### src/rtl/data_reader.sv
// ---------------------------------------------------------------------------
// data_reader : 2**AW x DW store with a valid/ready streaming read port
// Rev 1.0
// ---------------------------------------------------------------------------
`default_nettype none

module data_reader #(
  parameter int AW = 2,
  parameter int DW = 2
) (
  input  logic          clk,
  input  logic          rst_n,
  input  logic          wr_en,
  input  logic [AW-1:0] wr_addr,
  input  logic [DW-1:0] wr_data,
  input  logic          rd_start,
  input  logic [AW-1:0] rd_addr,
  input  logic [AW-1:0] rd_len,
  output logic          busy,
  output logic          rd_valid,
  input  logic          rd_ready,
  output logic [DW-1:0] rd_data,
  output logic [AW-1:0] rd_ptr,
  output logic          rd_last
);

  localparam int DEPTH = 2 ** AW;

  typedef enum logic [0:0] {
    IDLE   = 1'b0,
    STREAM = 1'b1
  } state_t;

  state_t        state, state_next;
  logic [DW-1:0] store [DEPTH];
  logic [AW-1:0] remaining, remaining_next;
  logic [AW-1:0] ptr_next, ptr_inc;
  logic [DW-1:0] data_next;
  logic          last_next;

  // Reads in the next-state logic see pre-write contents because the
  // store only updates on the clock edge.
  always_ff @(posedge clk or negedge rst_n) begin
    if (!rst_n) begin
      for (int i = 0; i < DEPTH; i++) store[i] <= '0;
    end else if (wr_en) begin
      store[wr_addr] <= wr_data;
    end
  end

  assign ptr_inc = rd_ptr + AW'(1);

  always_comb begin
    state_next     = state;
    ptr_next       = rd_ptr;
    data_next      = rd_data;
    remaining_next = remaining;
    last_next      = rd_last;
    case (state)
      IDLE: begin
        if (rd_start) begin
          state_next     = STREAM;
          ptr_next       = rd_addr;
          data_next      = store[rd_addr];
          remaining_next = rd_len;
          last_next      = (rd_len == '0);
        end
      end
      STREAM: begin
        if (rd_ready) begin
          if (rd_last) begin
            state_next = IDLE;
            last_next  = 1'b0;
          end else begin
            ptr_next       = ptr_inc;
            data_next      = store[ptr_inc];
            remaining_next = remaining - AW'(1);
            last_next      = (remaining == AW'(1));
          end
        end
      end
      default: state_next = IDLE;
    endcase
  end

  always_ff @(posedge clk or negedge rst_n) begin
    if (!rst_n) begin
      state     <= IDLE;
      rd_ptr    <= '0;
      rd_data   <= '0;
      remaining <= '0;
      rd_last   <= 1'b0;
    end else begin
      state     <= state_next;
      rd_ptr    <= ptr_next;
      rd_data   <= data_next;
      remaining <= remaining_next;
      rd_last   <= last_next;
    end
  end

  assign busy     = (state == STREAM);
  assign rd_valid = (state == STREAM);

endmodule

`default_nettype wire

### config.mk
export PLATFORM = asap7
export DESIGN_NAME = data_reader
export DESIGN_NICKNAME = d
export VERILOG_FILES = /design/src/rtl/data_reader.sv
export SDC_FILE = /design/constraint.sdc
export NUM_CORES = 1
export LEC_CHECK = 0
export ABC_AREA = 0
export BUFFER_PORTS_ARGS = -buffer_cell BUFx4_ASAP7_75t_R
export CORE_MARGIN = 1.2
export CORE_UTILIZATION = 50
export CORNER = TC
export CTS_BUF_LIST = BUFx2_ASAP7_75t_R
export CTS_CLUSTER_SIZE = 16
export DETAILED_ROUTE_END_ITERATION = 10
export GPL_ROUTABILITY_DRIVEN = 0
export PLACE_DENSITY = 0.73
export SLEW_MARGIN = 0
export SYNTH_ARGS = -nofsm -noshare
export SYNTH_HDL_FRONTEND = slang
export SYNTH_SLANG_ARGS = --single-unit
### constraint.sdc
# times in ps, capacitances in fF
create_clock -name clk -period 185 [get_ports clk]
set_clock_uncertainty 10 [all_clocks]
set_input_delay 18.5 -clock clk [delete_from_list [all_inputs] [get_ports clk]]
set_output_delay 18.5 -clock clk [all_outputs]
set_load 1 [all_outputs]
==> results of run 1 <==
## cell families (layout without fill, tap and decap cells)
logic type             Yosys count  in the layout  share of synthesized area, %
buffers and inverters           21             67                          9.09
AO/OA/AOI/OAI                   31             31                          24.8
AND/OR/NAND/NOR                 44             44                          26.0
other                            1             16                         0.287
flip-flops                      16             16                          39.8
## power groups by stage
stage	registers [mW]	clock network, mW	logic, mW
4_1_cts	0.179	0.0480	0.419
3_3_place_gp	0.184	0	0.363
3_5_place_dp	0.184	0	0.368
2_1_floorplan	0.182	0	0.246
5_1_grt	0.181	0.0517	0.447
6_report	0.179	0.0479	0.428
## state kept, by name (all words and copies together) (netlist names)
signal     flops
busy           1
rd_data        2
remaining      2
rd_last        1
store          8
rd_ptr         2
## metrics by stage
stage          hold WS (ps)  util, %  std cells  power [mW]
2_1_floorplan         -12.7        -        128       0.428
3_3_place_gp           16.3     71.6        198       0.547
3_5_place_dp           16.4     71.6        198       0.552
4_1_cts                4.32     76.6        211       0.645
5_1_grt                5.05     77.1        212       0.680
6_report               3.72     77.1        212       0.655
## area by class of cell
cell class                      instances  area (um^2)
Multi-Input combinational cell         75         7.74
Timing Repair Buffer                   48         4.94
Tie cell                               16        0.700
Sequential cell                        16         6.07
Fill cell                             138         6.40
Tap cell                               38         1.11
Clock buffer                            3        0.219
Inverter                               16        0.802
## cells in the final DEF, fill, tap and decap left out
cell and instances:
AND2x2 5, AND2x4 1, AND3x1 8, AO21x1 7, AO221x1 1, AO221x2 1
AO22x2 1, AO31x2 1, AO32x1 1, AOI211x1 1, AOI221x1 1, BUFx2 8
BUFx3 18, BUFx4 14, BUFx4f 1, BUFx6f 10, DFFASRHQNx1 16, INVx1 12
INVx2 3, INVx5 1, NAND2x1 10, NAND2x2 1, NOR2x1 11, OA211x2 6
OA21x2 9, OA22x2 1, OA31x2 1, OR2x2 2, OR3x1 6, TIEHIx1 16
## worst min-delay path by stage
stage / from / to / slack, ps / cells past startpoint
6_report: rst_n / rd_ptr[1] / 4 / 3
5_1_grt: rst_n / rd_data[0] / 5 / 3
4_1_cts: rst_n / remaining[1] / 4 / 3
3_5_place_dp: rst_n / remaining[1] / 16 / 1
3_3_place_gp: rst_n / remaining[0] / 16 / 1
2_1_floorplan: rst_n / busy / -13 / 0
## timing repair
item / 4_1_cts / 5_1_grt
setup buffers: 5 / 1
pin swaps: 2 / 2
hold endpoints to repair: 23 / 0
hold buffers: 5 / 0
endpoints found under the setup margin: 12 / 13
gates resized for setup: 15 / 2
## metal layers
metal	track usage (%)	vias to the layer above	routed length (um)	share of wire, %
M1	-	487	-	-
M2	13.2	682	103	35
M3	14.0	51	156	53
M4	2.05	14	23	7.8
M5	1.82	0	9	3.1
M6	0	0	0	0
M7	0	-	0	0
## worst max-delay path: cells and delay by family (launching register included)
family   cells  cell delay (ps)
flops        1               75
buf+inv      4               70
==> summary.md, run 1 <==
| Metric | Value |
|---|---|
| Crit start category | flip-flop |
| Post-synth top area cell | DFFASRHQNx1 |
| DP Wirelength | 232 um |
| Die Footprint | 62.7 um^2 |
| Count of unique library cells instantiated by Yosys | 28 |
| Final Cycle Share | 118% |
| Yosys top cell area share | 39.8% |
| Worst setup margin | -32.9 ps |
| Fmax | 4590 MHz |
| Setup-failing EPs final | 12 |
| # DRC | 0 |
| CP Launch Point | rd_ptr[1] |
| Crit Path Class | reg2out |
| Worst skew pair latency | 43 ps |
| 1st-iter DRT viols | 22 |
| Comb pwr share | 65.4% |
| Internal | 429 uW |
| Leak | 16.3 nW |
| Clock net sink count | 16 |
| Hold Crit Class | in2async |
| GRT Total Usage | 6.42% |
| Least-Margin Pin Slew | 68.9 ps |
| Sum Neg Setup Slack | -270 ps |
| Number of H-tree levels | 1 |
| Most instantiated library cell after synthesis | DFFASRHQNx1 |
| Crit-path slowest cell | DFFASRHQNx1 |
| Crit-path max cell delay | 75 ps |
| Peak supply drop | 0.0145 V |
| DR pass1 iterations | 2 |
| Yosys reg bits | 16 |
| Failing checks | negative setup slack |
| CTS tree | built |
| Share of post-route cells with drive strength above 1 | 48.3% |
| Synth area leaders | DFFASRHQNx1 (40%), NOR2x1 (6.3%), OA21x2 (6.0%), NAND2x1 (5.7%), AND3x1 (4.6%) |
| Largest net degree at the start of global routing | 17 |
| Clk buf depth | 2 |
| Relative slew slack | 78.5% |
| Starting Density | 54.5% |
| R2r setup slk | -32 ps |
| WP data required | 157 ps |
| Area Growth Syn to Fin | 41.6% |
| Final Max Slew Viols | 0 |
| CP endpoint kind | output port |
| WP data arrival | 189 ps |
| ANT nets after route | 0 |
| Root Driver | BUFx2 |
| Design area | 21.6 um^2 |
| Die Wd | 7.92 um |
| Gr ovfl total | 0 |
| Post-synth top cells | DFFASRHQNx1 (16), INVx1 (12), NOR2x1 (11), NAND2x1 (10), OA21x2 (9) |
| Switching part of the total | 34.5% |
| Max Cap Viol | 0 |
| Via count | 1234 |
| R2R depth | 5 |
| Core area | 28.0 um^2 |
| IO Port Bufs | 19 |
| RR Endpoint | rd_data[1] |
| Cts bufs inserted | 3 |
| Diode count | 0 |
| Final net count | 189 |
| Ys flop type | DFFASRHQNx1 |
| Routed wire length per instance | 1.38 um |
| Final Hold Viols | 0 |
| RSZ-0062 raised after global routing | yes |
| Termination of the worst setup path | rd_ptr[1] |
| Global-route wire length before repair | 507 um |
| Reg-to-Reg Start | busy |
| Top-level I/O count | 20 |
| Placed inst area | 20.0 um^2 |
| Post-synth ARST share | 100% |
| Yosys warning count | 1 |
| Routed WL | 293 um |
| Status | complete, but fails checks |
| FP Rows | 19 |
| Final min period | 218 ps |
| Seq/Total Area, Yosys | 39.8% |
| Vias in the first global route | 1214 |
| Crit path max fanout | 3 |
| Dpl ws | -26.6 ps |
| Die Ht | 7.92 um |
| Cells after Synth | 113 |
| PwrDens | 30300 mW/mm^2 |
| Sequential Power Share | 27.3% |
| P_sw | 226 uW |
| Post-synthesis instance area | 15.2 um^2 |
| Syn Area/Cell | 0.135 um^2 |
| Critical-path cell list | BUFx3, INVx2, BUFx3, BUFx6f |
| Clk slew on worst S/H paths | 28 ps |
| Most used cell, CP | BUFx3 |
| Clock network fraction of total power | 7.3% |
| Avg Vias per Cell | 5.82 |
(Power assumes the default switching activity.)
==> inputs of run 2 (changes only) <==
--- a/config.mk
+++ b/config.mk
@@ -8,13 +8,13 @@
 export ABC_AREA = 0
 export BUFFER_PORTS_ARGS = -buffer_cell BUFx4_ASAP7_75t_R
 export CORE_MARGIN = 1.2
-export CORE_UTILIZATION = 50
+export CORE_UTILIZATION = 49
 export CORNER = TC
 export CTS_BUF_LIST = BUFx2_ASAP7_75t_R
 export CTS_CLUSTER_SIZE = 16
 export DETAILED_ROUTE_END_ITERATION = 10
 export GPL_ROUTABILITY_DRIVEN = 0
-export PLACE_DENSITY = 0.73
+export PLACE_DENSITY = 0.72
 export SLEW_MARGIN = 0
 export SYNTH_ARGS = -nofsm -noshare
 export SYNTH_HDL_FRONTEND = slang
==> run 2 against run 1 <==
  * Utilization shrank 2.5 points
  * Sequential cell count unchanged
  * Non-clock buffer count up 2
  * Wire length rose by 5.1%
  * Clock power increased by 7.9%
  * The flow still finishes with violations (negative setup slack)
  * Critical path depth unchanged
  * Die area grew 1.4%
  * Global-route usage up 0.17 points
  * Sequential share of layout area down 0.79 points
  * Worst setup slack got worse by 1.3 ps
  * Combinational power increased by 7.5%
==> summary.md, run 2 (synthesis gave the netlist of run 1 again) <==
| Metric | Value |
|---|---|
| Global-route wire length before repair | 523 um |
| Crit start category | flip-flop |
| Register with the most flip-flops | store |
| Top-level I/O count | 20 |
| Root Driver | BUFx2 |
| CP endpoint kind | output port |
| Final Cycle Share | 118% |
| Sum Neg Setup Slack | -290 ps |
| GRT Total Usage | 6.59% |
| Routed wire length per instance | 1.42 um |
| Fillcell total | 156 |
| PwrDens | 30900 mW/mm^2 |
| FP Rows | 20 |
| Worst setup margin | -34.1 ps |
| Worst skew pair latency | 45 ps |
| Avg Vias per Cell | 5.80 |
| Final non-filler cell total | 217 |
| Die Ht | 7.98 um |
| Status | complete, but fails checks |
| DR pass1 iterations | 3 |
| Placed inst area | 20.2 um^2 |
| Dpl cells | 201 |
| Setup-failing EPs final | 12 |
| Hold Crit Class | in2async |
| Fmax | 4560 MHz |
| WP data required | 157 ps |
| Crit path max fanout | 6 |
| Die Footprint | 63.6 um^2 |
| Final Max Slew Viols | 0 |
| Failing checks | negative setup slack |
| CP Launch Point | rd_ptr[1] |
| Final Hold Viols | 0 |
| IO Port Bufs | 19 |
| Clk buf depth | 2 |
| Share of post-route cells with drive strength above 1 | 49.2% |
| Diode count | 0 |
| WP data arrival | 191 ps |
| Final min period | 219 ps |
| RSZ-0062 raised after global routing | yes |
| Core area | 29.7 um^2 |
| Crit Path Class | reg2out |
| Relative slew slack | 77.8% |
| Vias in the first global route | 1239 |
| Largest net degree at the start of global routing | 17 |
| Clk slew on worst S/H paths | 30 ps |
| Via count | 1259 |
| Die Wd | 7.98 um |
| Max reg flops | 8 |
| 1st-iter DRT viols | 25 |
| Max Cap Viol | 0 |
| ANT nets after route | 0 |
| Peak supply drop | 0.0139 V |
| Least-Margin Pin Slew | 70.9 ps |
| # DRC | 0 |
| Clock net sink count | 16 |
| CTS tree | built |
| Cts bufs inserted | 3 |
| Starting Density | 51.2% |
| Gr ovfl total | 0 |
| Final net count | 191 |
| Leak | 17.2 nW |
| Routed WL | 308 um |
| Number of H-tree levels | 1 |
| Reg-to-Reg Start | busy |
| Commonest cells after routing, fill and taps aside | DFFASRHQNx1 (16), TIEHIx1 (16), BUFx6f (15), BUFx3 (15), BUFx4 (14) |
| DP Wirelength | 237 um |
| Area Growth Syn to Fin | 45.7% |
| Design area | 22.2 um^2 |
run 2: changes by cell type in the layout (fill, tap and decap cells not counted), sizes merged:
cell	delta
INV	+1
BUF	+2
run 2: timing repair:
action,in CTS,in global routing
hold buffers,5,0
setup buffers,5,2
endpoints found under the hold margin,23,0
endpoints found under the setup margin,12,13
pin swaps,7,3
resized for setup,23,2
run 2: metal layers:
layer	track usage (%)	wire (um)	share of wire, %
M4	1.56	24	7.8
M5	3.41	21	6.8
M6	0	0	0
M2	13.4	104	34
M3	13.8	158	51
M7	0	0	0
run 2: where the power goes:
part	leakage [nW]	internal (mW)	total (mW)	switching, mW
Clock	0.256	0.0182	0.0517	0.0335
Sequential	2.88	0.146	0.175	0.0287
Combinational	14.1	0.285	0.460	0.175
run 2: layout make-up:
type                    instances  area, um^2  area share (%)
tie cells                      16       0.700            3.15
flip-flops and latches         16        6.07            27.3
clock inverters                 1      0.0583           0.263
inverters                      16       0.846            3.81
well taps                      40        1.17            5.25
repair buffers                 50        5.41            24.4
multi-input cells              75        7.74            34.9
clock buffers                   3       0.219           0.985
run 2: final timing paths:
kind,end,slack [ps],depth (start not counted)
min in group clk,store[4],7,3
max in group asynchronous,store[6],140,3
max reg2reg,rd_data[1],-30,5
max,rd_ptr[1],-34,4
min,remaining[1],2,3
min reg2reg,rd_data[1],61,2
run 2: worst max-delay path: stages (launching register included):
cell and delay, ps:
DFFASRHQNx1 76, BUFx6f 30, INVx4 9, BUFx6f 15
BUFx6f 14
run 2: per-stage QoR:
| step | hold slack, ps | total power [mW] | utilization (%) | setup slack, ps |
|---|---|---|---|---|
| detailed placement | 16.4 | 0.560 | 68.0 | -24.7 |
| CTS | 1.74 | 0.676 | 73.9 | -35.9 |
| global placement | 16.3 | 0.554 | 68.0 | -22.2 |
| finish | 1.60 | 0.686 | 74.7 | -34.1 |
| global route | 1.58 | 0.716 | 74.7 | -43.3 |
| floorplan | -12.7 | 0.428 | - | -19.0 |
==> inputs of run 3 (changes only) <==
--- a/config.mk
+++ b/config.mk
@@ -15,6 +15,7 @@
 export DETAILED_ROUTE_END_ITERATION = 10
 export GPL_ROUTABILITY_DRIVEN = 0
 export PLACE_DENSITY = 0.72
+export REMOVE_ABC_BUFFERS = 1
 export SLEW_MARGIN = 0
 export SYNTH_ARGS = -nofsm -noshare
 export SYNTH_HDL_FRONTEND = slang
==> run 3 against run 2 <==
  * The flow still finishes with violations (negative setup slack)
  * Via count is 1.8% lower
  * First-iteration DRC count up 52%
  * Register-to-register slack lost 3 ps
  * Fmax increased by 0.39%
  * Critical endpoint is now rd_data[1]
==> summary.md, run 3 (synthesis gave the netlist of run 1 again) <==
| Metric | Value |
|---|---|
| M2 WL | 106 um |
| R2r setup slk | -33 ps |
| Register with the most flip-flops | store |
| Leak | 17.2 nW |
| Vias in the first global route | 1261 |
| Comb pwr share | 67.1% |
| Number of H-tree levels | 1 |
| Diode count | 0 |
| Total chip power | 690 uW |
| Routed M4 length | 23 um |
| Cts bufs inserted | 3 |
| Clk buf depth | 2 |
| Final min period | 218 ps |
| Failing checks | negative setup slack |
| Sequential Power Share | 25.2% |
| Dpl ws | -26.6 ps |
| Starting Density | 51.2% |
| Reg-to-Reg Start | busy |
| M3 WL post-DR | 171 um |
| Largest net degree at the start of global routing | 17 |
| Die Footprint | 63.6 um^2 |
| Core area | 29.7 um^2 |
| Root Driver | BUFx2 |
| Worst setup margin | -33.3 ps |
| RR Endpoint | rd_data[1] |
| Max reg flops | 8 |
| Status | complete, but fails checks |
| Final Hold Viols | 0 |
| Hold Crit Class | in2async |
| Commonest non-fill, non-tap cell in the layout | BUFx3 |
| PwrDens | 31000 mW/mm^2 |
| # DRC | 0 |
| Clock network fraction of total power | 7.7% |
| Fmax | 4580 MHz |
| Avg Vias per Cell | 5.67 |
| Top-level I/O count | 20 |
| Final Cycle Share | 118% |
| Finished Core Util | 74.8% |
| IO Port Bufs | 19 |
| Global-route wire length before repair | 527 um |
| R2R depth | 5 |
| Gr ovfl total | 0 |
| Least-Margin Pin Slew | 69.2 ps |
| ANT nets after route | 0 |
| Clk slew on worst S/H paths | 31 ps |
| Peak supply drop | 0.0177 V |
| WP data arrival | 240 ps |
| Internal | 451 uW |
| FP Rows | 20 |
| WP data required | 207 ps |
| P_sw | 240 uW |
| Commonest cells after routing, fill and taps aside | BUFx3 (18), DFFASRHQNx1 (16), TIEHIx1 (16) |
| Switching part of the total | 34.7% |
| Dpl cells | 201 |
| 1st-iter DRT viols | 38 |
| Die Wd | 7.98 um |
| Routed WL | 317 um |
| Final net count | 192 |
| Setup-failing EPs final | 11 |
| Clock net sink count | 16 |
| CP Launch Point | busy |
| CP endpoint kind | flip-flop |
| Crit start category | flip-flop |
| Worst skew pair latency | 45 ps |
| Area Growth Syn to Fin | 46.0% |
| DR pass1 iterations | 2 |
| CTS tree | built |
| Share of post-route cells with drive strength above 1 | 49.4% |
| Via count | 1236 |
| RSZ-0062 raised after global routing | yes |
| Final non-filler cell total | 218 |
| Final Max Slew Viols | 0 |
| Max Cap Viol | 0 |
| Relative slew slack | 78.4% |
| Crit Path Class | reg2reg |
| Sum Neg Setup Slack | -271 ps |
| Termination of the worst setup path | rd_data[1] |
| DP Wirelength | 236 um |
| Crit path max fanout | 8 |
| GRT Total Usage | 6.66% |
| Routed wire length per instance | 1.45 um |
| Die Ht | 7.98 um |
run 3: worst min path at each step:
stage	end	depth (start not counted)
floorplan	busy	0
global placement	remaining[0]	1
detailed placement	remaining[1]	1
CTS	rd_ptr[0]	3
global route	rd_ptr[0]	3
finish	rd_ptr[0]	3
run 3: area by class of cell:
| cell class | instances | area (um^2) |
|---|---|---|
| clock inverters | 1 | 0.0583 |
| flip-flops and latches | 16 | 6.07 |
| well taps | 40 | 1.17 |
| multi-input cells | 75 | 7.74 |
| clock buffers | 3 | 0.219 |
| inverters | 16 | 0.846 |
| repair buffers | 51 | 5.45 |
| tie cells | 16 | 0.700 |
| fillers | 173 | 7.49 |
run 3: stage by stage:
step / hold slack [ps] / area [um^2]
floorplan: -12.7 / 15.3
global placement: 16.2 / 20.2
detailed placement: 16.2 / 20.2
CTS: 2.13 / 22.1
global route: 1.31 / 22.2
finish: 1.70 / 22.2
run 3: what timing repair did:
item                                    in CTS  in global routing
setup buffers                                9                  1
endpoints found under the setup margin      12                 13
gates resized for setup                     17                  8
endpoints found under the hold margin       22                  0
hold buffers                                 4                  0
pin swaps                                    6                  7
run 3: worst max-delay path, cell delays in order (launching register included):
cell         delay [ps]
DFFASRHQNx1          64
BUFx6f               28
NAND2x2              13
OA31x2               38
AO221x1              27
OA22x2               23
run 3: power by group through the flow:
stage / clock (mW) / combinational (mW) / sequential (mW)
5_1_grt: 0.0576 / 0.482 / 0.176
4_1_cts: 0.0530 / 0.447 / 0.174
3_5_place_dp: 0 / 0.376 / 0.177
6_report: 0.0530 / 0.464 / 0.174
3_3_place_gp: 0 / 0.372 / 0.176
2_1_floorplan: 0 / 0.199 / 0.204
run 3: per-layer routing:
metal  part of all wire, %  vias up  track usage (%)
M1                       -      494                -
M2                      33      674             12.9
M3                      54       54             15.2
M4                     7.3       14             1.42
M5                     5.0        0             2.50
M6                       0        0                0
M7                       0        -                0
